The PDK used here is ASAP7 with modified .lib files: the timing, capacitance and power values were changed, while the .lef, .gds and wire RC files are unchanged. All results below are for the modified .lib, and differ from what the original PDK gives.

**src/rtl/pipe_flow_ctrl.sv**
```systemverilog
// Flow controller for an enable-gated delay line of STAGES cycles: tracks which
// stages hold valid words, applies backpressure, and sequences flush/clear.
module pipe_flow_ctrl #(
  parameter  int STAGES = 4,
  localparam int OCC_W  = $clog2(STAGES + 1)
) (
  input  logic             Clock,
  input  logic             Reset,
  input  logic             In_valid,
  output logic             In_ready,
  output logic             Out_valid,
  input  logic             Out_ready,
  output logic             Pipe_enable,
  input  logic             Flush,
  input  logic             Clear,
  output logic             Flush_done,
  output logic [OCC_W-1:0] Occupancy,
  output logic             Busy
);

  generate
    if (STAGES < 1 || STAGES > 64) begin : g_bad_stages
      $fatal(1, "pipe_flow_ctrl: STAGES must lie in 1..64");
    end
  endgenerate

  typedef enum logic {ST_RUN, ST_FLUSH} state_t;

  state_t             r_state;
  state_t             w_state_nxt;
  logic [STAGES-1:0]  r_v;
  logic [OCC_W-1:0]   r_occ;
  logic               r_flush_done;
  logic               w_flush_done_nxt;
  logic               w_pipe_en;
  logic               w_in_ready;
  logic               w_out_valid;
  logic               w_accept;
  logic               w_xfer;

  // Reset gates the handshake outputs too, so nothing moves while it is held.
  assign w_pipe_en   = (!r_v[STAGES-1] | Out_ready) & !Clear & !Reset;
  assign w_out_valid = r_v[STAGES-1] & !Clear & !Reset;
  assign w_in_ready  = w_pipe_en & (r_state == ST_RUN) & !Flush;
  assign w_accept    = In_valid & w_in_ready;
  assign w_xfer      = w_out_valid & Out_ready;

  assign Pipe_enable = w_pipe_en;
  assign Out_valid   = w_out_valid;
  assign In_ready    = w_in_ready;
  assign Flush_done  = r_flush_done;
  assign Occupancy   = r_occ;
  assign Busy        = (r_occ != '0) | (r_state == ST_FLUSH);

  always_ff @(posedge Clock) begin
    if (Reset || Clear) begin
      r_v <= '0;
    end else if (w_pipe_en) begin
      r_v[0] <= w_accept;
      for (int i = 1; i < STAGES; i++) begin
        r_v[i] <= r_v[i-1];
      end
    end
  end

  always_ff @(posedge Clock) begin
    if (Reset || Clear) begin
      r_occ <= '0;
    end else begin
      case ({w_accept, w_xfer})
        2'b10:   r_occ <= r_occ + OCC_W'(1);
        2'b01:   r_occ <= r_occ - OCC_W'(1);
        default: r_occ <= r_occ;
      endcase
    end
  end

  // The drain completes one cycle after the registered count is seen empty.
  always_comb begin
    w_state_nxt      = r_state;
    w_flush_done_nxt = 1'b0;
    if (Clear) begin
      w_state_nxt = ST_RUN;
    end else begin
      case (r_state)
        ST_RUN: begin
          if (Flush) w_state_nxt = ST_FLUSH;
        end
        ST_FLUSH: begin
          if (r_occ == '0) begin
            w_state_nxt      = ST_RUN;
            w_flush_done_nxt = 1'b1;
          end
        end
        default: w_state_nxt = ST_RUN;
      endcase
    end
  end

  always_ff @(posedge Clock) begin
    if (Reset) begin
      r_state      <= ST_RUN;
      r_flush_done <= 1'b0;
    end else begin
      r_state      <= w_state_nxt;
      r_flush_done <= w_flush_done_nxt;
    end
  end

endmodule

```
**config.mk**
```make
export PLATFORM = asap7
export DESIGN_NAME = pipe_flow_ctrl
export DESIGN_NICKNAME = d
export VERILOG_FILES = /design/src/rtl/pipe_flow_ctrl.sv
export SDC_FILE = /design/constraint.sdc
export NUM_CORES = 1
export LEC_CHECK = 0
export ABC_AREA = 1
export BUFFER_PORTS_ARGS = -buffer_cell BUFx2_ASAP7_75t_R
export CORE_AREA = 1 1 6.6 6.8
export CORNER = WC
export CTS_CLUSTER_DIAMETER = 30
export DETAILED_ROUTE_END_ITERATION = 7
export DIE_AREA = 0 0 7.6 7.8
export PLACE_DENSITY = 0.51
export SYNTH_ARGS = -nofsm -noshare
export SYNTH_HDL_FRONTEND = slang
export SYNTH_SLANG_ARGS = --single-unit
export WC_NLDM_LIB_FILES = /design/modified/asap7sc7p5t_AO_RVT_SS_nldm_211120.lib /design/modified/asap7sc7p5t_INVBUF_RVT_SS_nldm_220122.lib /design/modified/asap7sc7p5t_OA_RVT_SS_nldm_211120.lib /design/modified/asap7sc7p5t_SIMPLE_RVT_SS_nldm_211120.lib /design/modified/asap7sc7p5t_SEQ_RVT_SS_nldm_220123.lib
```
**constraint.sdc**
```tcl
# times in ps, capacitances in fF
create_clock -name Clock -period 650 [get_ports Clock]
set_clock_uncertainty 10 [all_clocks]
set_input_delay 130 -clock Clock [delete_from_list [all_inputs] [get_ports Clock]]
set_output_delay 130 -clock Clock [all_outputs]
set_load 10 [all_outputs]
```
**asap7_excerpts/config.mk**
```make
# From asap7/config.mk (excerpt)
# The design's config.mk overrides what is set with ?=.
export DONT_USE_CELLS          = *x1p*_ASAP7* *xp*_ASAP7*
export DONT_USE_CELLS          += SDF* ICG*
export IO_PLACER_H             ?= M4
export IO_PLACER_V             ?= M5
export PLACE_DENSITY ?= 0.60
export MIN_ROUTING_LAYER       ?= M2
export MIN_CLK_ROUTING_LAYER   ?= M4
export MAX_ROUTING_LAYER       ?= M7
```
**asap7_excerpts/tech.lef**
```lef
# From asap7/lef/asap7_tech_1x_201209.lef (excerpt)
LAYER M2
  TYPE ROUTING ;
  DIRECTION HORIZONTAL ;
  WIDTH 0.018 ;
  PITCH 0.045 0.036 ;
END M2
LAYER M3
  TYPE ROUTING ;
  DIRECTION VERTICAL ;
  PITCH 0.036 ;
  WIDTH 0.018 ;
END M3
LAYER M4
  TYPE ROUTING ;
  DIRECTION HORIZONTAL ;
  PITCH 0.048 ;
  WIDTH 0.024 ;
END M4
LAYER M5
  TYPE ROUTING ;
  DIRECTION VERTICAL ;
  PITCH 0.048 ;
  WIDTH 0.024 ;
END M5
LAYER M6
  TYPE ROUTING ;
  DIRECTION HORIZONTAL ;
  PITCH 0.064 ;
  WIDTH 0.032 ;
END M6
LAYER M7
  TYPE ROUTING ;
  DIRECTION VERTICAL ;
  PITCH 0.064 ;
  WIDTH 0.032 ;
  TYPE ROUTING ;
  DIRECTION VERTICAL ;
END M7
# From asap7/lef/asap7sc7p5t_28_R_1x_220121a.lef (excerpt)
SITE asap7sc7p5t
  CLASS CORE ;
  SIZE 0.054 BY 0.270 ;
END asap7sc7p5t
```
**asap7_excerpts/setRC.tcl**
```tcl
# From asap7/setRC.tcl (excerpt)
# kohm/um and fF/um, for estimates until the routed wires are extracted.
set_layer_rc -layer M2 -resistance 4.62311E-02 -capacitance 1.84542E-01
set_layer_rc -layer M3 -resistance 3.63251E-02 -capacitance 1.53955E-01
set_layer_rc -layer M4 -resistance 2.03083E-02 -capacitance 1.89434E-01
set_layer_rc -layer M5 -resistance 1.93005E-02 -capacitance 1.71593E-01
set_layer_rc -layer M6 -resistance 1.18619E-02 -capacitance 1.76146E-01
set_layer_rc -layer M7 -resistance 1.25311E-02 -capacitance 1.47030E-01
set_wire_rc -signal -resistance 3.23151E-02 -capacitance 1.73323E-01
set_wire_rc -clock -resistance 5.13971E-02 -capacitance 1.44549E-01
```
**asap7_excerpts/modified/cells.lib**
```liberty
/* modified .lib (not the original values) */
/* An excerpt, not the whole library; the values are the modified ones that the flow read. Cells:
   for some kinds of gate, the type with the most total area after synthesis of run 1. Some cells of
   the worst setup path after synthesis of run 1 are included. Delay tables are given for some arcs
   of that path, cut to the rows and columns near its slews and loads. Of an arc's conditions, only
   those that set its delay on the path are kept. Further tables are examples, with their first few
   index points only. Units and nominal conditions, the same in each file, are given once. Other
   cells, attributes and tables are omitted. */
/* /design/modified/asap7sc7p5t_AO_RVT_SS_nldm_211120.lib (modified) */
library (asap7sc7p5t_AO_RVT_SS_nldm_211120) {
  delay_model : table_lookup;
  capacitive_load_unit (1,ff);
  leakage_power_unit : "1pW";
  time_unit : "1ps";
  voltage_unit : "1V";
  nom_voltage : 0.63;
  lu_table_template (delay_template_7x7_x1) {
    variable_1 : input_net_transition;
    variable_2 : total_output_net_capacitance;
  }
  cell (AOI21x1_ASAP7_75t_R) {
    area : 0.11664;
    leakage_power () {
      value : 832.034;
    }
    pin (Y) {
      direction : output;
      function : "(!A1 * !B) + (!A2 * !B)";
      timing () {
        related_pin : "B";
        timing_sense : negative_unate;
        timing_type : combinational;
        when : "(A1 * !A2)";
        cell_fall (delay_template_7x7_x1) {
          index_1 ("160, 320");
          index_2 ("0.72, 1.44");
          values ( \
            "56.9686, 70.305", \
            "79.2408, 97.1206" \
          );
        }
      }
    }
    pin (A1) {
      direction : input;
      capacitance : 0.977977;
      rise_capacitance : 0.969769;
      fall_capacitance : 0.977977;
    }
    pin (A2) {
      direction : input;
      capacitance : 0.841084;
      rise_capacitance : 0.841084;
      fall_capacitance : 0.838948;
    }
    pin (B) {
      direction : input;
      capacitance : 1.01303;
      rise_capacitance : 1.01303;
      fall_capacitance : 1.01103;
    }
  }
}
/* /design/modified/asap7sc7p5t_INVBUF_RVT_SS_nldm_220122.lib (modified) */
library (asap7sc7p5t_INVBUF_RVT_SS_nldm_211120) {
  lu_table_template (delay_template_7x7_x1) {
    variable_1 : input_net_transition;
    variable_2 : total_output_net_capacitance;
  }
  power_lut_template (power_template_7x7_x1) {
    variable_1 : input_transition_time;
    variable_2 : total_output_net_capacitance;
  }
  cell (BUFx6f_ASAP7_75t_R) {
    area : 0.1458;
    leakage_power () {
      value : 3281.47;
    }
    pin (Y) {
      direction : output;
      function : "A";
      timing () {
        related_pin : "A";
        timing_sense : positive_unate;
        timing_type : combinational;
        cell_rise (delay_template_7x7_x1) {
          index_1 ("5, 10");
          index_2 ("2.88, 5.76, 11.52");
          values ( \
            "18.6855, 22.1324, 28.248", \
            "20.4162, 23.9218, 29.9864" \
          );
        }
      }
    }
    pin (A) {
      direction : input;
      capacitance : 1.43263;
      rise_capacitance : 1.43263;
      fall_capacitance : 1.43107;
    }
  }
  cell (INVx1_ASAP7_75t_R) {
    area : 0.04374;
    leakage_power () {
      value : 410.152;
    }
    pin (Y) {
      direction : output;
      function : "!A";
      timing () {
        related_pin : "A";
        timing_sense : negative_unate;
        timing_type : combinational;
        cell_rise (delay_template_7x7_x1) {
          index_1 ("40, 80, 160");
          index_2 ("5.76, 11.52, 23.04");
          values ( \
            "59.2211, 98.4585, 176.956", \
            "75.4762, 114.836, 193.085", \
            "102.956, 147.494, 226.02" \
          );
        }
      }
      internal_power () {
        related_pin : "A";
        rise_power (power_template_7x7_x1) {
          index_1 ("5, 10");
          index_2 ("0.72, 1.44, 2.88");
          values ( \
            "0.151488, 0.153826, 0.155489", \
            "0.147157, 0.150491, 0.15245" \
          );
        }
      }
    }
    pin (A) {
      direction : input;
      capacitance : 0.844998;
      rise_capacitance : 0.844998;
      fall_capacitance : 0.844044;
    }
  }
}
/* /design/modified/asap7sc7p5t_OA_RVT_SS_nldm_211120.lib (modified) */
library (asap7sc7p5t_OA_RVT_SS_nldm_211120) {
  lu_table_template (delay_template_7x7_x1) {
    variable_1 : input_net_transition;
    variable_2 : total_output_net_capacitance;
  }
  cell (OA21x2_ASAP7_75t_R) {
    area : 0.10206;
    leakage_power () {
      value : 1597.24;
    }
    pin (Y) {
      direction : output;
      function : "(A1 * B) + (A2 * B)";
    }
    pin (A1) {
      direction : input;
      capacitance : 0.702817;
      rise_capacitance : 0.696413;
      fall_capacitance : 0.702817;
    }
    pin (A2) {
      direction : input;
      capacitance : 0.743806;
      rise_capacitance : 0.743806;
      fall_capacitance : 0.742739;
    }
    pin (B) {
      direction : input;
      capacitance : 0.728303;
      rise_capacitance : 0.728303;
      fall_capacitance : 0.719999;
    }
  }
  cell (OAI21x1_ASAP7_75t_R) {
    area : 0.11664;
    pin (Y) {
      direction : output;
      function : "(!A1 * !A2) + (!B)";
      timing () {
        related_pin : "A2";
        timing_sense : negative_unate;
        timing_type : combinational;
        cell_rise (delay_template_7x7_x1) {
          index_1 ("80, 160, 320");
          index_2 ("0.72, 1.44, 2.88");
          values ( \
            "42.2152, 52.0211, 68.8712", \
            "53.2748, 65.4819, 86.8723", \
            "67.8687, 83.9456, 111.159" \
          );
        }
      }
    }
    pin (A1) {
      direction : input;
      capacitance : 1.40869;
      rise_capacitance : 1.40869;
      fall_capacitance : 1.39532;
    }
    pin (A2) {
      direction : input;
      capacitance : 1.19788;
      rise_capacitance : 1.19788;
      fall_capacitance : 1.19532;
    }
    pin (B) {
      direction : input;
      capacitance : 1.59956;
      rise_capacitance : 1.5983;
      fall_capacitance : 1.59956;
    }
  }
}
/* /design/modified/asap7sc7p5t_SIMPLE_RVT_SS_nldm_211120.lib (modified) */
library (asap7sc7p5t_SIMPLE_RVT_SS_nldm_211120) {
  lu_table_template (delay_template_7x7_x1) {
    variable_1 : input_net_transition;
    variable_2 : total_output_net_capacitance;
  }
  power_lut_template (power_template_7x7_x1) {
    variable_1 : input_transition_time;
    variable_2 : total_output_net_capacitance;
  }
  cell (AND3x1_ASAP7_75t_R) {
    area : 0.08748;
    leakage_power () {
      value : 844.368;
    }
    pin (Y) {
      direction : output;
      function : "(A * B * C)";
      timing () {
        related_pin : "A";
        timing_sense : positive_unate;
        timing_type : combinational;
        cell_rise (delay_template_7x7_x1) {
          index_1 ("40, 80, 160");
          index_2 ("0.72, 1.44");
          values ( \
            "38.0206, 43.2868", \
            "46.1287, 51.539", \
            "57.7859, 63.3364" \
          );
        }
      }
      internal_power () {
        related_pin : "C";
        rise_power (power_template_7x7_x1) {
          index_1 ("5, 10");
          index_2 ("0.72, 1.44");
          values ( \
            "0.127618, 0.132361", \
            "0.124573, 0.12921" \
          );
        }
      }
    }
    pin (A) {
      direction : input;
      capacitance : 0.751675;
      rise_capacitance : 0.749453;
      fall_capacitance : 0.751675;
    }
    pin (B) {
      direction : input;
      capacitance : 0.700252;
      rise_capacitance : 0.700252;
      fall_capacitance : 0.687718;
    }
    pin (C) {
      direction : input;
      capacitance : 0.69917;
      rise_capacitance : 0.69917;
      fall_capacitance : 0.684214;
    }
  }
  cell (NOR2x1_ASAP7_75t_R) {
    area : 0.08748;
    leakage_power () {
      value : 649.214;
    }
    pin (Y) {
      direction : output;
      function : "(!A * !B)";
      timing () {
        related_pin : "A";
        timing_sense : negative_unate;
        timing_type : combinational;
        cell_rise (delay_template_7x7_x1) {
          index_1 ("5, 10");
          index_2 ("0.72, 1.44, 2.88");
          values ( \
            "21.4748, 28.636, 42.802", \
            "23.9883, 31.2026, 45.4268" \
          );
        }
      }
    }
    pin (A) {
      direction : input;
      capacitance : 0.902597;
      rise_capacitance : 0.876568;
      fall_capacitance : 0.902597;
    }
    pin (B) {
      direction : input;
      capacitance : 0.917428;
      rise_capacitance : 0.917428;
      fall_capacitance : 0.915774;
    }
  }
  cell (OR2x2_ASAP7_75t_R) {
    area : 0.08748;
    leakage_power () {
      value : 1181.16;
    }
    pin (Y) {
      direction : output;
      function : "(A) + (B)";
      timing () {
        related_pin : "A";
        timing_sense : positive_unate;
        timing_type : combinational;
        cell_rise (delay_template_7x7_x1) {
          index_1 ("5, 10");
          index_2 ("1.44, 2.88");
          values ( \
            "35.7813, 43.0596", \
            "38.3643, 45.6357" \
          );
        }
      }
    }
    pin (A) {
      direction : input;
      capacitance : 0.463573;
      rise_capacitance : 0.45535;
      fall_capacitance : 0.463573;
    }
    pin (B) {
      direction : input;
      capacitance : 0.477085;
      rise_capacitance : 0.477085;
      fall_capacitance : 0.476099;
    }
  }
  cell (XOR2x1_ASAP7_75t_R) {
    area : 0.17496;
    leakage_power () {
      value : 1731.54;
    }
    pin (Y) {
      direction : output;
      function : "(A * !B) + (!A * B)";
      timing () {
        related_pin : "A";
        timing_sense : positive_unate;
        timing_type : combinational;
        when : "!B";
        cell_rise (delay_template_7x7_x1) {
          index_1 ("5, 10");
          index_2 ("0.72, 1.44");
          values ( \
            "29.2312, 35.1549", \
            "31.3493, 37.2704" \
          );
        }
      }
    }
    pin (A) {
      direction : input;
      capacitance : 1.85801;
      rise_capacitance : 1.85801;
      fall_capacitance : 1.83648;
    }
    pin (B) {
      direction : input;
      capacitance : 1.86816;
      rise_capacitance : 1.86816;
      fall_capacitance : 1.80691;
    }
  }
}
/* /design/modified/asap7sc7p5t_SEQ_RVT_SS_nldm_220123.lib (modified) */
library (asap7sc7p5t_SEQ_RVT_SS_nldm_220123) {
  lu_table_template (delay_template_7x7) {
    variable_1 : input_net_transition;
    variable_2 : total_output_net_capacitance;
  }
  power_lut_template (passive_power_template_7x1) {
    variable_1 : input_transition_time;
  }
  cell (DFFHQNx1_ASAP7_75t_R) {
    area : 0.2916;
    leakage_power () {
      value : 1574.12;
    }
    pin (QN) {
      direction : output;
      function : "IQN";
      timing () {
        related_pin : "CLK";
        timing_sense : non_unate;
        timing_type : rising_edge;
        cell_fall (delay_template_7x7) {
          index_1 ("5, 10");
          index_2 ("5.76, 11.52, 23.04");
          values ( \
            "144.367, 185.55, 260.89", \
            "146.779, 187.955, 263.285" \
          );
        }
      }
    }
    pin (CLK) {
      direction : input;
      capacitance : 0.625293;
      rise_capacitance : 0.625194;
      fall_capacitance : 0.625293;
      internal_power () {
        when : "(!D * !QN)";
        fall_power (passive_power_template_7x1) {
          index_1 ("5, 10, 20");
          values ( \
            "0.505458, 0.503103, 0.498514" \
          );
        }
      }
    }
    pin (D) {
      direction : input;
      capacitance : 0.734616;
      rise_capacitance : 0.734616;
      fall_capacitance : 0.72612;
    }
    ff (IQN,IQNN) {
      clocked_on : "CLK";
      next_state : "!D";
    }
  }
}
```
# results with the modified .lib
# Yosys cells after proc, flatten, opt, wreduce, memory -nomap -nowiden
# Cells that the tools add are included.
[word_totals]
regBits = 9
inputBits = 6
out_inout_bits = 8
wordCells = 34
[classes]
addsub = 2
eq_ne = 2
muxes = 5
bitwise_logic = 11
n_reduce_logical = 10
[ops]
columns = ["cell", "count"]
rows = [
  ["1-bit AND", 8],
  ["3-bit case mux with 2 select lines", 1],
  ["1-bit zero test", 4],
  ["3-bit by 1-bit adder with 3-bit output, second input constant", 1],
  ["3-bit zero test", 1],
  ["1-bit 2-to-1 mux", 3],
  ["3-bit nonzero test", 1],
  ["3-bit OR reduction", 1],
  ["3-bit by 1-bit subtractor with 3-bit output, second input constant", 1],
  ["2-bit by 1-bit == test with 1-bit output, second input constant", 1],
  ["2-bit == test, second input constant", 1],
  ["1-bit OR", 2],
  ["1-bit case mux with 2 select lines", 1],
  ["2-bit nonzero test", 1],
  ["2-bit OR reduction", 1],
  ["1-bit logical OR", 1],
  ["1-bit NOT", 1],
]

# Longest topological paths before layout
# Gate-level depths: netlist of run 1.
[logic_depth]
word_depth = 9
depth_mapped = 9
ltp_nobuf = 9

# Worst setup path before layout of run 1
# Ideal clock, no wire load.
[synth_path]
path_kind = "register to register"
startpoint = "reg r_occ[0] (netlist: Occupancy[0])"
endpoint = "reg r_occ[1] (netlist: Occupancy[1])"
setup_time_ps = 39.4
arrival_time_ps = 426.7
required_time_ps = 600.6
slack_ps = 173.9
stages_incl_launch_ff = 5
period_less_slack_ps = 476.1
path_cell_list = "DFFHQNx1 -> INVx1 -> AOI21x1 -> OAI21x1 -> AND3x1"
[synth_between]
elab_chain_len = 2
elab_cells_between_ends = 3
[synth_rtl]
columns = ["item", "line", "text"]
rows = [
  ["from (decl)", "32", "logic [OCC_W-1:0] r_occ;"],
  ["from (signal assigned)", "71", "2'b10: r_occ <= r_occ + OCC_W'(1);"],
  ["from (signal assigned)", "72", "2'b01: r_occ <= r_occ - OCC_W'(1);"],
  ["from (signal assigned)", "73", "default: r_occ <= r_occ;"],
  ["3-bit by 1-bit subtractor with 3-bit output / 3-bit by 1-bit adder with 3-bit output (equally long branches)", "72, 71", ""],
  ["3-bit case mux with 2 select lines *", "70", "case ({w_accept, w_xfer})"],
]
# Every way passes the cells marked *; elsewhere a longest branch is shown, timed or not.
# A chain may end at the register's enable or synchronous reset.

# Final worst setup path of run 1
[layout_path]
startpoint = "reg r_occ[0] (netlist: Occupancy[0])"
endpoint = "out Busy"
[layout_between]
elab_chain_len = 2
[layout_rtl]
columns = ["item", "line", "text"]
rows = [
  ["3-bit nonzero test", "53", "assign Busy = (r_occ != '0) | (r_state == ST_FLUSH);"],
  ["1-bit OR", "53", ""],
  ["to (decl)", "18", "output logic Busy"],
]
# Every way passes these cells.

# Use of the excerpt's cells after synthesis of run 1
[synth_cell_usage]
columns = ["cell", "count", "total_area_um2"]
rows = [
  ["DFFHQNx1", 9, 2.624],
  ["AND3x1", 8, 0.700],
  ["INVx1", 16, 0.700],
  ["OA21x2", 6, 0.612],
  ["OAI21x1", 3, 0.350],
  ["AOI21x1", 2, 0.233],
  ["NOR2x1", 2, 0.175],
  ["XOR2x1", 1, 0.175],
  ["BUFx6f", 1, 0.146],
  ["OR2x2", 1, 0.087],
  ["other types (8)", 16, 1.560],
  ["all cells", 65, 7.363],
]

# Worst setup path after synthesis of run 1, arc by arc
# Ideal clock, no wire load.
[synth_launch]
path_kind = "register to register"
launch_clk_at_ps = 0.0
[synth_arcs]
columns = ["cell", "pins", "edge_in_out", "input_slew_ps", "fanout", "load_fF", "cell_delay_ps"]
rows = [
  ["DFFHQNx1", "CLK->QN", "rise->fall", 0.0, 6, 5.94, 143.2],
  ["INVx1", "A->Y", "fall->rise", 109.9, 3, 11.71, 128.4],
  ["AOI21x1", "B->Y", "rise->fall", 192.6, 1, 1.20, 70.9],
  ["OAI21x1", "A2->Y", "fall->rise", 83.2, 1, 0.75, 43.1],
  ["AND3x1", "A->Y", "rise->rise", 54.9, 1, 0.73, 41.1],
]
[synth_path_end]
arrival_time_ps = 426.7
required_time_ps = 600.6
slack_ps = 173.9

# results with the modified .lib
==> flow_results.org, run 1 <==
** Route
- Wire length reported by the detailed router :: between 100 and 150 µm
- Vias post-DR :: 519
- DR vias/cell :: 4.25
- The first TritonRoute pass finished after 2 iterations.
- Once detail routing completed, the nets flagged for antenna violations numbered 0.
- Routed length on M4 :: 8 µm
- For this run, design rule violations remaining after detail routing come to 0.
- M2 WL :: roughly 47 µm
- DRC violation total after the first TritonRoute iteration :: 9
- M3 layer wire length in the routed design :: about 50 µm
- Per-cell routed wire length :: ~0.97 µm

** Critical path
- Crit path launch type :: register
- Data on the critical path arrives at its endpoint at 379 ps.
- Critical register-to-register path startpoint :: r_v[3]
- Number of cell instances on the worst register-to-register path :: 7
- The worst setup path is of the register to output pin kind.
- The worst register-to-register path has a setup slack of between 200 and 250 ps.
- In this run the worst setup path terminates at Busy.
- Worst R2R End :: Occupancy[2]
- Worst endpoint required time :: between 500 and 600 ps
- Maximum fanout count along the critical path :: 6
- Cell at the slowest stage of the critical path :: DFFHQNx1_ASAP7_75t_R
- Traced cell by cell, the critical path runs through AND2x2 > AND3x1 > INVx1 > BUFx2.
- For this run, the slowest stage of the critical path takes 165 ps.
- Sort of element at the end of the critical path :: output pin
- The most critical setup path has its startpoint at Occupancy[0].

** STA
- Share of the cycle needed by the critical path after routing :: 79.8%
- Highest achievable clock rate :: a little under 2 GHz
- On the final layout, the worst hold slack is approximately 130 ps.
- After routing, the total negative slack on setup checks comes to 0 ps.
- Setup repair after global routing left no endpoint under its margin.
- The count of final max-slew check failures is 0.
- Final-report setup violation count :: 0
- The worst pin sits at a relative slew slack of 52.8%.
- For the pin with the worst max-slew slack, the measured transition is 151 ps.
- The total count of hold-check failures in the final report was 0.
- Post-layout minimum cycle time :: a little over 500 ps

** Power and ir drop
- The worst-case IR drop observed on VDD is between 1500 and 2000 µV.
- Internal power comes to 24.2 µW.
- In this run the power spent charging and discharging nets is 8.16 µW.
- Leakage component of the power :: 0.0715 µW
- Share of power burned in the clock network :: about two fifths
- Dividing total power by cell area gives a power density of 3370 nW/µm².
- Relative contribution of combinational cells to total power :: 14.4%
- Net switching is 25.2% of the power.
- The share of total power dissipated in sequential elements is 45.8%.

** Global route
- The first global-routing pass estimated 204 µm of wire.
- Overall routing resource usage :: 2.74%
- Entering global routing, the biggest net connects 15 pins.
- For this run the aggregate overflow at the end of global routing stands at 0.
- Via count of the first global-routing pass :: 540

** Final layout
- Number of fillers in the final layout :: 157
- Non-Filler Cell Area, Final :: 9.61 µm²
- 0 antenna diodes ended up in the layout.
- In the final layout, the multi-input gates occupy 3.70 µm².
- The area growth from synthesis to layout is 30.5%.
- Fraction of layout instances using a drive strength above 1 :: 48.8%
- Net count of the finished layout :: 87
- Seq. cell area :: 2.62 µm²

** Placement
- The placed instances occupy a cell area of 9.32 µm².
- The congestion estimate from routability-driven global placement came to around 0.46.
- Detailed placement finished with a half-perimeter wire length of ~100 µm.
- Input and output buffers added on the ports amount to 13.

** Die
- DIE HEIGHT :: a little under 8 µm
- The die covers 59.3 µm².
- In this run the count of I/O pins placed on the die edge is 14.
- Horizontal die dimension :: 7.60 µm
- Standard-cell rows :: 21
- After floorplanning, the core was sized to cover 31.5 µm².
- The initial utilization of the core area, before any placement, comes to 23.3%.

** Clock network
- After clock tree synthesis, the setup repair step added 0 buffers.
- In this run, CTS created clock tree buffers numbering 3.
- The tree is rooted in a BUFx2_ASAP7_75t_R.
- Number of hold-repair buffers added at the cts stage :: 0
- CTS sink cnt :: 9
- H-tree depth reported by CTS :: 1
- No sink is reached through more buffers than the 2 on the longest clock path.
- Post-CTS repair changed the size of 0 cells.
- The clock reaches the later pin of the worst-skew pair after between 50 and 60 ps.
- TritonCTS built the clock tree.
- Clock transition at the register clock pins on the worst setup and hold paths after CTS :: 30 ps

** Synth
- Average cell area after synthesis :: between 0.1 and 0.15 µm²
- Sequential-to-total area share from yosys stat :: a little over a third
- Post-synth top cells :: INVx1_ASAP7_75t_R (16), DFFHQNx1_ASAP7_75t_R (9), AND3x1_ASAP7_75t_R (8)
- In the synthesized netlist the async set-or-reset flop fraction comes to 0%.
- Cell types occupying the most area after synthesis :: DFFHQNx1_ASAP7_75t_R (36%), AND3x1_ASAP7_75t_R (9.5%), INVx1_ASAP7_75t_R (9.5%), OA21x2_ASAP7_75t_R (8.3%), AND2x2_ASAP7_75t_R (7.1%)
- Syn. warnings :: 1
- Most repeated cell in the gate-level netlist after synthesis :: INVx1_ASAP7_75t_R
- In the synthesized netlist the dominant register cell turns out to be DFFHQNx1_ASAP7_75t_R.
- Unique masters post-synth :: 18
- Summed over its instances, the top area cell type makes up 35.6% of the synthesized netlist area.
- Post-Synthesis Cell Area :: 7.36 µm²
- The synthesized design spends more area on one cell type than any other, namely DFFHQNx1_ASAP7_75t_R.
- Counting flops and latches in the post-synthesis netlist gives 9.
- Synthesis produced a netlist whose cell count is 65.
- The number of nets handed over by synthesis was 71.

** Hold path
- Class of the most critical hold timing path :: input port to register

** Flow run
- Max Cap Violations :: 0

** Run status
- The flow ran to the end, and the final reports show no timing, DRC or antenna violations.
==> sequential cells by signal, indices dropped and copies added, names as in the netlist <==
name	count
Occupancy	3
r_v	4
r_state	1
Flush_done	1
==> power by group through the flow <==
stage | logic [µW] | clock network [µW] | registers, µW
finish | 4.66 | 12.9 | 14.8
global route | 4.83 | 13.7 | 14.8
CTS | 4.70 | 13.2 | 14.8
detailed placement | 4.69 | 0 | 15.4
global placement | 4.69 | 0 | 15.4
floorplan | 3.50 | 0 | 15.3
==> cells in the final DEF (no fill, tap or decap), types with 2 or more instances in the layout <==
| cell | instances |
|---|---|
| BUFx2_ASAP7_75t_R | 17 |
| INVx2_ASAP7_75t_R | 2 |
| DFFHQNx1_ASAP7_75t_R | 9 |
| AND3x1_ASAP7_75t_R | 8 |
| AND2x2_ASAP7_75t_R | 6 |
| OAI21x1_ASAP7_75t_R | 3 |
| NOR2x1_ASAP7_75t_R | 2 |
| AND3x2_ASAP7_75t_R | 3 |
| OA21x2_ASAP7_75t_R | 6 |
| INVx1_ASAP7_75t_R | 16 |
| AOI21x1_ASAP7_75t_R | 2 |
==> per-stage QoR <==
stage / util (%) / worst slack [ps] / instances / total power, µW
3_3_place_gp: 29.5 / 118 / 118 / 20.0
4_1_cts: 30.5 / 129 / 122 / 32.7
3_5_place_dp: 29.5 / 113 / 118 / 20.1
6_report: 30.5 / 131 / 122 / 32.4
2_1_floorplan: - / 174 / 65 / 18.8
5_1_grt: 30.5 / 119 / 122 / 33.3
==> final cells by class <==
cell class                 count  share of cell area, %
multi-input combinational     36                   38.5
timing repair buffer          13                   9.86
inverter                      18                   8.50
sequential                     9                   27.3
tap                           42                   12.7
clock buffer                   4                   3.03
==> logic make-up after synthesis <==
kind of cell | share of synthesized area, %
AO/OA/AOI/OAI | 17.8
XOR/XNOR | 4.55
buffers and inverters | 14.1
flip-flops | 35.6
AND/OR/NAND/NOR | 27.9
==> layer usage <==
metal	share of wire, %	track usage, %
M7	0	0
M2	40	4.98
M4	6.8	1.59
M5	10	1.89
M6	0	0
M3	42	5.16
==> critical path, delay by kind of cell (launching register included) <==
kind | cells | cell delay (ps)
buffers and inverters | 2 | 63
flip-flops | 1 | 165
AND/OR/NAND/NOR | 2 | 94
==> how the worst min path moves through the flow <==
stage	start	cells past startpoint	slack [ps]	to
2_1_floorplan	r_v[2]	2	134	r_v[3]
4_1_cts	Flush	2	131	r_state
3_3_place_gp	r_v[2]	2	136	r_v[3]
6_report	Flush	2	132	r_state
3_5_place_dp	r_v[2]	2	138	r_v[3]
5_1_grt	Flush	2	129	r_state
(Power assumes the default switching activity.)
==> inputs of run 2 (changes only) <==
ABC_AREA = 0   (was 1)
CORE_AREA = 1 1 6.4 6.6   (was 1 1 6.6 6.8)
DIE_AREA = 0 0 7.4 7.6   (was 0 0 7.6 7.8)
PLACE_DENSITY = 0.52   (was 0.51)
clock period = 420 ps   (was 650 ps; I/O delays follow)
# results with the modified .lib
==> flow_results.org, run 2 <==
** Die
- The vertical die dimension came to 7.60 µm (was 7.80 µm).
- I/O pin cnt :: 14 (unchanged)
- The chip width came to 7.40 µm (was 7.60 µm).
- Initial core utilization :: 23.6% (was 23.3%)
- Standard-cell rows :: 20 (was 21)
- The area of the die was 56.2 µm² (was 59.3 µm²).
- Core area :: 28.9 µm² (was 31.5 µm²)

** Clock network
- CTS sink cnt :: 9 (unchanged)
- The post-CTS clock slew at the launch and capture registers of the worst setup and hold paths came to 30 ps (about the same).
- Root Buffer :: BUFx2_ASAP7_75t_R (unchanged)
- Number of hold-repair buffers added at the cts stage :: 0 (unchanged)
- The TritonCTS clock tree is done (unchanged).
- The largest buffer count on any clock path came to 2 (unchanged).
- The level count of the clock H-tree was 1 (unchanged).
- The TritonCTS buffer count was 3 (unchanged).
- Skew-Pair Late Insertion Delay :: 56 ps (about the same)

** Synth
- The combinational family with the most area after synthesis is simple AND/OR/NAND/NOR gates (unchanged).
- Post-Synthesis Cell Area :: 6.82 µm² (was 7.36 µm²)
- The proportion of synthesized chip area in sequential cells came to 38.5% (was 35.6%).
- The leading register cell type out of synthesis is DFFHQNx1_ASAP7_75t_R (unchanged).
- Simple-gate portion of the synthesized area :: 37.0% (was 27.9%)
- Post-synth top cells: INVx1_ASAP7_75t_R (13), DFFHQNx1_ASAP7_75t_R (9), AND2x2_ASAP7_75t_R (5) (was INVx1_ASAP7_75t_R (16), DFFHQNx1_ASAP7_75t_R (9), AND3x1_ASAP7_75t_R (8)).
- The share of the synthesized area in the top cell type was 38.5% (was 35.6%).
- The synthesized netlist net count came to 63 (was 71).
- The cell with the most instances after synthesis was INVx1_ASAP7_75t_R (unchanged).
- Syn. warnings :: 1 (unchanged)
- Cell types occupying the most area after synthesis :: DFFHQNx1_ASAP7_75t_R (38%), INVx1_ASAP7_75t_R (8.3%), AND2x2_ASAP7_75t_R (6.4%), AND3x1_ASAP7_75t_R (5.1%), NAND2x1_ASAP7_75t_R (5.1%) (was DFFHQNx1_ASAP7_75t_R (36%), AND3x1_ASAP7_75t_R (9.5%), INVx1_ASAP7_75t_R (9.5%), OA21x2_ASAP7_75t_R (8.3%), AND2x2_ASAP7_75t_R (7.1%))
- The number of library cell types mapped by synthesis came to 19 (was 18).
- The largest area contributor in the netlist was DFFHQNx1_ASAP7_75t_R (unchanged).
- The number of register bits inferred by synthesis is 9 (unchanged).
- Async S/R FF share, synth :: 0% (unchanged)
- Gate Count Post-Synth :: 57 (was 65)
- Compound-cell area share of the yosys netlist :: 11.5% (was 17.8%)
- Arithmetic-cell share of the synthesized area counting full adders, half adders and majority gates :: 0% (unchanged)
- Average cell area after synthesis :: 0.120 µm² (was 0.113 µm²)
- Parity-gate share of the synthesized area counting xor and xnor cells :: 4.70% (was 4.55%)

** Final layout
- The most flop-heavy register is r_v (unchanged).
- The share of cells above drive strength 1 came to 60.6% (was 48.8%).
- Max FFs per register :: 4 (unchanged)
- The area growth from synthesis to final layout is 70.7% (was 30.5%).
- The most common cell after layout, fill and taps aside is BUFx2_ASAP7_75t_R (unchanged).
- Number of fillers in the final layout :: 156 (was 157)
- Number of diodes :: 0 (unchanged)
- Net count of the finished layout :: 106 (was 87)
- Fin util :: 40.4% (was 30.5%)
- Commonest cells after routing, fill and taps aside: BUFx2_ASAP7_75t_R (33), INVx1_ASAP7_75t_R (12), DFFHQNx1_ASAP7_75t_R (9), BUFx3_ASAP7_75t_R (6) (was BUFx2_ASAP7_75t_R (17), INVx1_ASAP7_75t_R (16), DFFHQNx1_ASAP7_75t_R (9), AND3x1_ASAP7_75t_R (8)).
- Non-Filler Cell Area, Final :: 11.6 µm² (was 9.61 µm²)

** Global route
- Overall routing resource usage :: 3.88% (was 2.74%)
- Via count of the first global-routing pass :: 653 (was 540)
- Remaining global-route overflow :: 0 (unchanged)
- The wire length of the first global-routing pass came to 266 µm (was 204 µm).
- The maximum number of pins on one net before global-route repair is 8 (was 15).

** Placement
- The placed instance area is 10.3 µm² (was 9.32 µm²).
- The half-perimeter wire length after detailed placement is 122 µm (was 98.4 µm).
- Routability congestion estimate :: 0.457 (about the same)
- The count of port buffers added during placement came to 13 (unchanged).

** STA
- Of the available clock period, the critical path in the final layout requires 113%.
- Unrepaired setup endpoints after global routing :: true (was false)
- The worst slew slack as a fraction of its limit was 72.6% (was 52.8%).
- Worst slew pin tran :: 87.5 ps (was 151 ps)
- The total count of hold-check failures in the final report was 0 (unchanged).
- The minimum hold slack was 94.3 ps (was 132 ps).
- Max-slew violation count :: 0 (unchanged)
- Sum of negative setup slack :: -182 ps (was 0 ps)
- For the finished layout, the period the worst path requires is between 400 and 500 ps.
- Highest achievable clock rate :: approximately 2.1 GHz
- The minimum setup slack in the final design is -54.0 ps (was 131 ps).
- Final-report setup violation count :: 5 (was 0)

** Route
- The count of antenna-violating nets left after detailed routing came to 0 (unchanged).
- The number of DRC markers after the initial detailed-route iteration came to 4 (was 9).
- DR vias/cell :: 4.68 (was 4.25)
- The overall via count from detail_route is 650 (was 519).
- The average wire per standard cell was 1.12 µm (was 0.967 µm).
- The final routed DRC violation total came to 0 (unchanged).
- The final wirelength is 156 µm (was 118 µm).
- Drt first pass iters :: 2 (unchanged)

** Run status
- Outcome :: finished, violations left (was complete, no violations)
- Failing checks :: negative setup slack

** Critical path
- The category of the worst setup path launch point was a register (unchanged).
- Endpoint arrival time on the critical path :: 380 ps (was 379 ps)
- Sort of element at the end of the critical path :: output pin (unchanged)
- The peak fanout along the critical path is 2 (was 6).
- The worst endpoint required time was 326 ps (was 510 ps).
- WS Path Type :: register to output pin (unchanged)

** Flow run
- Max Cap Violations :: 0 (unchanged)

** Power and ir drop
- The power density over the cells was 4550 nW/µm² (was 3370 nW/µm²).
- The total leakage power came to 0.102 µW (was 0.0715 µW).
- Maximum resistive drop on vdd :: 1950 µV (was 1690 µV)

** Hold path
- Class of the most critical hold timing path :: input port to register (unchanged)
[run 2: cell count changes in the layout (fill, tap and decap cells not counted), sizes merged, moves of 3 or more]
| cell | previous run | this run |
|---|---|---|
| AND3 | 11 | 4 |
| AND4 | 1 | 4 |
| INV | 18 | 13 |
| NAND2 | 0 | 4 |
| BUF | 17 | 42 |
| OA21 | 6 | 0 |
[run 2: cell families after synthesis]
| logic type | after synthesis |
|---|---|
| DFF | 9 |
| xor gates and xnor gates | 2 |
| and+or+nand+nor | 26 |
| AOI/OAI and AO/OA | 7 |
| buffers and inverters | 13 |
[run 2: timing repair]
item | CTS | global route
endpoints found under the setup margin | 5 | 6
setup buffers | 7 | 0
cloned | 0 | 0
pin swaps | 9 | 6
resized for setup | 17 | 3
[run 2: final cells by class]
cell class	instances	area [µm²]	share of cell area, %
multi-input cells	35	3.79	32.5
flip-flops and latches	9	2.62	22.5
clock buffers	4	0.292	2.50
well taps	40	1.17	10.0
inverters	13	0.583	5.01
repair buffers	38	3.19	27.4
[run 2: worst paths after layout]
kind                            startpoint            to  slack, ps  cells after the start
worst max-delay path                r_v[3]      In_ready        -54                      6
worst min-delay path                 Reset        r_v[3]         94                      4
worst max register to register      r_v[3]  Occupancy[1]        -51                      6
worst min register to register      r_v[2]        r_v[3]        117                      1
[run 2: metrics by stage]
stage | power (µW) | instances | setup WS (ps)
global route | 54.2 | 139 | -64.9
floorplan | 28.6 | 57 | -85.3
finish | 53.0 | 139 | -54.0
detailed placement | 32.4 | 128 | -62.3
CTS | 53.4 | 139 | -56.5
global placement | 32.4 | 128 | -58.1
[run 2: per-layer routing]
layer	global-route usage [%]	routed length, µm	vias up
M1	-	-	274
M7	0	0	-
M5	0.822	4	0
M4	2.72	15	10
M6	0	0	0
M2	7.04	54	335
M3	8.31	81	31
[run 2: worst max-delay path, stage by stage (launching register included)]
cell and delay [ps]:
DFFHQNx1_ASAP7_75t_R 119, BUFx3_ASAP7_75t_R 38, OR2x2_ASAP7_75t_R 50, BUFx3_ASAP7_75t_R 30
AND2x4_ASAP7_75t_R 28, AND3x2_ASAP7_75t_R 27, BUFx6f_ASAP7_75t_R 30
[run 2: where the power goes]
group          internal [µW]  switching (µW)
registers               22.6           0.135
logic                   5.61            4.33
clock network           11.3            8.83
==> inputs of run 3 (changes only) <==
TNS_END_PERCENT = 1   (was not set)
# results with the modified .lib
==> flow_results.org, run 3 (synthesis results as in run 2) <==
** Critical path
- CP Cell Sequence :: BUFx3 > NOR2x2 > OR5x1 > AND4x2 > OR4x1 > NAND2x1 (was BUFx3 > OR2x2 > BUFx3 > AND2x4 > AND3x2 > BUFx6f)
- The arrival time at the worst endpoint is 495 ps (was 380 ps).
- The dominant delay contributor by cell family on the critical path was simple AND/OR/NAND/NOR gates (was flip-flops).
- The kind of capture point of the worst setup path was a register (was output pin).
- The peak fanout along the critical path is 2 (unchanged).
- The buffers plus inverters on the worst setup path is 1 (was 3).
- Slowest cell delay on critical path :: 114 ps (was 119 ps)
- Crit path launch type :: register (unchanged)
- The critical path's slowest cell is DFFHQNx1_ASAP7_75t_R (unchanged).
- The worst endpoint required time was 432 ps (was 326 ps).
- WS Path Type :: register to register (was register to output pin)

** STA
- Total count of hold-check failures in the final report :: 0 (unchanged)
- Unrepaired setup endpoints after global routing :: true (unchanged)
- The share of the clock period used by the worst path came to 115% (was 113%).
- Relative slew slack :: 62.3% (was 72.6%)
- The count of final max-slew check failures was 0 (unchanged).
- Highest achievable clock rate :: 2.07 GHz (was 2.11 GHz)
- The minimum setup slack in the final design came to -62.5 ps (was -54.0 ps).
- The transition at the pin with the smallest max-transition slack is 121 ps (was 87.5 ps).
- The post-route setup TNS is -203 ps (was -182 ps).
- The shortest period the worst path allows is 483 ps (was 474 ps).
- Final-report setup violation count :: 5 (unchanged)

** Final layout
- The share of cells above drive strength 1 came to 56.4% (was 60.6%).
- Commonest cells after routing, fill and taps aside: BUFx2_ASAP7_75t_R (27), INVx1_ASAP7_75t_R (12), DFFHQNx1_ASAP7_75t_R (9), BUFx3_ASAP7_75t_R (7) (was BUFx2_ASAP7_75t_R (33), INVx1_ASAP7_75t_R (12), DFFHQNx1_ASAP7_75t_R (9), BUFx3_ASAP7_75t_R (6)).
- The diode insertion count for antenna repair came to 0 (unchanged).
- The sequential cell area was 2.62 µm² (unchanged).
- Number of fillers in the final layout :: 156 (unchanged)
- The area growth from synthesis to final layout came to 63.5% (was 70.7%).
- Fin util :: 38.6% (was 40.4%)
- Net count of the finished layout :: 101 (was 106)
- Max FFs per register :: 4 (unchanged)
- The most common cell after layout, fill and taps aside is BUFx2_ASAP7_75t_R (unchanged).
- Area of the multi-input gates :: 3.76 µm² (was 3.79 µm²)
- Register ranked first by flip-flop count :: r_v (unchanged)

** Placement
- Routability congestion estimate :: 0.463 (was 0.457)
- Port Buf Inserts :: 13 (unchanged)
- Post-detail-place hpwl :: 118 µm (was 122 µm)

** Hold path
- Class of the most critical hold timing path :: input port to register (unchanged)

** Route
- The number of DRC markers after the initial detailed-route iteration came to 7 (was 4).
- Number of remaining DRC errors :: 0 (unchanged)
- Per-cell routed wire length :: 1.09 µm (was 1.12 µm)
- The count of antenna-violating nets left after detailed routing was 0 (unchanged).
- Wire length reported by the detailed router :: 146 µm (was 156 µm)
- Drt first pass iters :: 2 (unchanged)
- The number of vias per cell after detailed routing is 4.43 (was 4.68).
- Vias post-DR :: 593 (was 650)

** Power and ir drop
- Internal power summed over all cells :: 39.1 µW (was 39.6 µW)
- Fraction of power spent switching nets :: 24.7% (was 25.1%)
- Post-layout total power :: 52.0 µW (was 53.0 µW)
- Relative contribution of combinational cells to total power :: 18.0% (was 18.9%)
- The clock network fraction of design power is 38.2% (was 38.1%).
- The power spent charging and discharging nets was 12.9 µW (was 13.3 µW).
- The total leakage power is 0.0949 µW (was 0.102 µW).
- The worst ir drop on vdd was 2110 µV (was 1950 µV).
- The sequential share of power is 43.8% (was 43.0%).
- The power density over the cells is 4670 nW/µm² (was 4550 nW/µm²).

** Clock network
- Skew-Pair Late Insertion Delay :: 55 ps (was 56 ps)
- Root Buffer :: BUFx2_ASAP7_75t_R (unchanged)
- H-tree depth reported by CTS :: 1 (unchanged)
- The largest buffer count on any clock path came to 2 (unchanged).
- CTS buffer count :: 3 (unchanged)
- CTS sink cnt :: 9 (unchanged)
- The post-CTS clock slew at the launch and capture registers of the worst setup and hold paths came to 31 ps (was 30 ps).
- Clock tree from TritonCTS :: done (unchanged)

** Run status
- Failing checks :: negative setup slack (unchanged)
- Outcome :: finished, violations left (unchanged)

** Global route
- The via count of the first global-routing pass is 597 (was 653).
- The all-layer global routing usage came to 3.55% (was 3.88%).
- The maximum number of pins on one net before global-route repair was 8 (unchanged).
- The remaining global-route overflow was 0 (unchanged).
- The wire length of the first global-routing pass is 243 µm (was 266 µm).

** Die
- The number of rows created at floorplan came to 20 (unchanged).
- The core area came to 28.9 µm² (unchanged).
- The area of the die is 56.2 µm² (unchanged).
- Horizontal die dimension :: 7.40 µm (unchanged)
- The total I/O pin count is 14 (unchanged).
- The vertical die dimension was 7.60 µm (unchanged).
- The starting density of the core is 23.6% (unchanged).

** Flow run
- The max-capacitance violation count is 0 (unchanged).
## run 3: area by class of cell
class                           count  share of cell area (%)
Sequential cell                     9                    23.5
Inverter                           13                    5.23
Timing Repair Buffer               33                    24.4
Multi-Input combinational cell     35                    33.7
Tap cell                           40                    10.5
Clock buffer                        4                    2.61
## run 3: per-layer routing
metal / global-route usage [%] / routed length (µm) / up-vias
M1: - / - / 264
M7: 0 / 0 / -
M6: 0 / 0 / 0
M2: 6.73 / 53 / 291
M4: 2.72 / 15 / 10
M5: 1.20 / 5 / 0
M3: 6.87 / 71 / 28
## run 3: path summary, 6_finish.rpt
path,end,cells after the start,from,slack [ps]
hold / removal,r_state,2,Flush,89
setup / recovery,Occupancy[2],6,r_v[3],-63
hold reg to reg,r_v[3],1,r_v[2],114
setup reg to reg,Occupancy[2],6,r_v[3],-63
## run 3: worst register-to-register path, stage by stage (launching register included)
cell                  delay (ps)
DFFHQNx1_ASAP7_75t_R         114
BUFx3_ASAP7_75t_R             35
NOR2x2_ASAP7_75t_R            21
OR5x1_ASAP7_75t_R            108
AND4x2_ASAP7_75t_R            35
OR4x1_ASAP7_75t_R             82
NAND2x1_ASAP7_75t_R           45
## run 3: power groups by stage
stage / combinational [µW] / sequential, µW / clock [µW]
2_1_floorplan: 4.82 / 23.7 / 0
3_3_place_gp: 8.59 / 23.6 / 0
3_5_place_dp: 8.61 / 23.6 / 0
4_1_cts: 9.39 / 22.8 / 20.3
5_1_grt: 9.64 / 22.8 / 21.2
6_report: 9.36 / 22.8 / 19.9
## run 3: what timing repair did
item                       CTS  global route
resized for setup           12             5
cloned                       0             0
hold buffers                 0             0
setup endpoints to repair    5             7
setup buffers                2             1
pin swaps                    3             4
hold endpoints to repair     0             0
## run 3: metrics by stage
| stage | std cells | setup WS (ps) | hold WS [ps] | instance area [µm²] |
|---|---|---|---|---|
| 2_1_floorplan | 57 | -85.3 | 111 | 6.82 |
| 3_3_place_gp | 127 | -59.2 | 114 | 10.2 |
| 3_5_place_dp | 127 | -64.8 | 118 | 10.2 |
| 4_1_cts | 133 | -59.5 | 87.6 | 10.9 |
| 5_1_grt | 134 | -68.3 | 86.2 | 11.2 |
| 6_report | 134 | -62.5 | 88.8 | 11.2 |
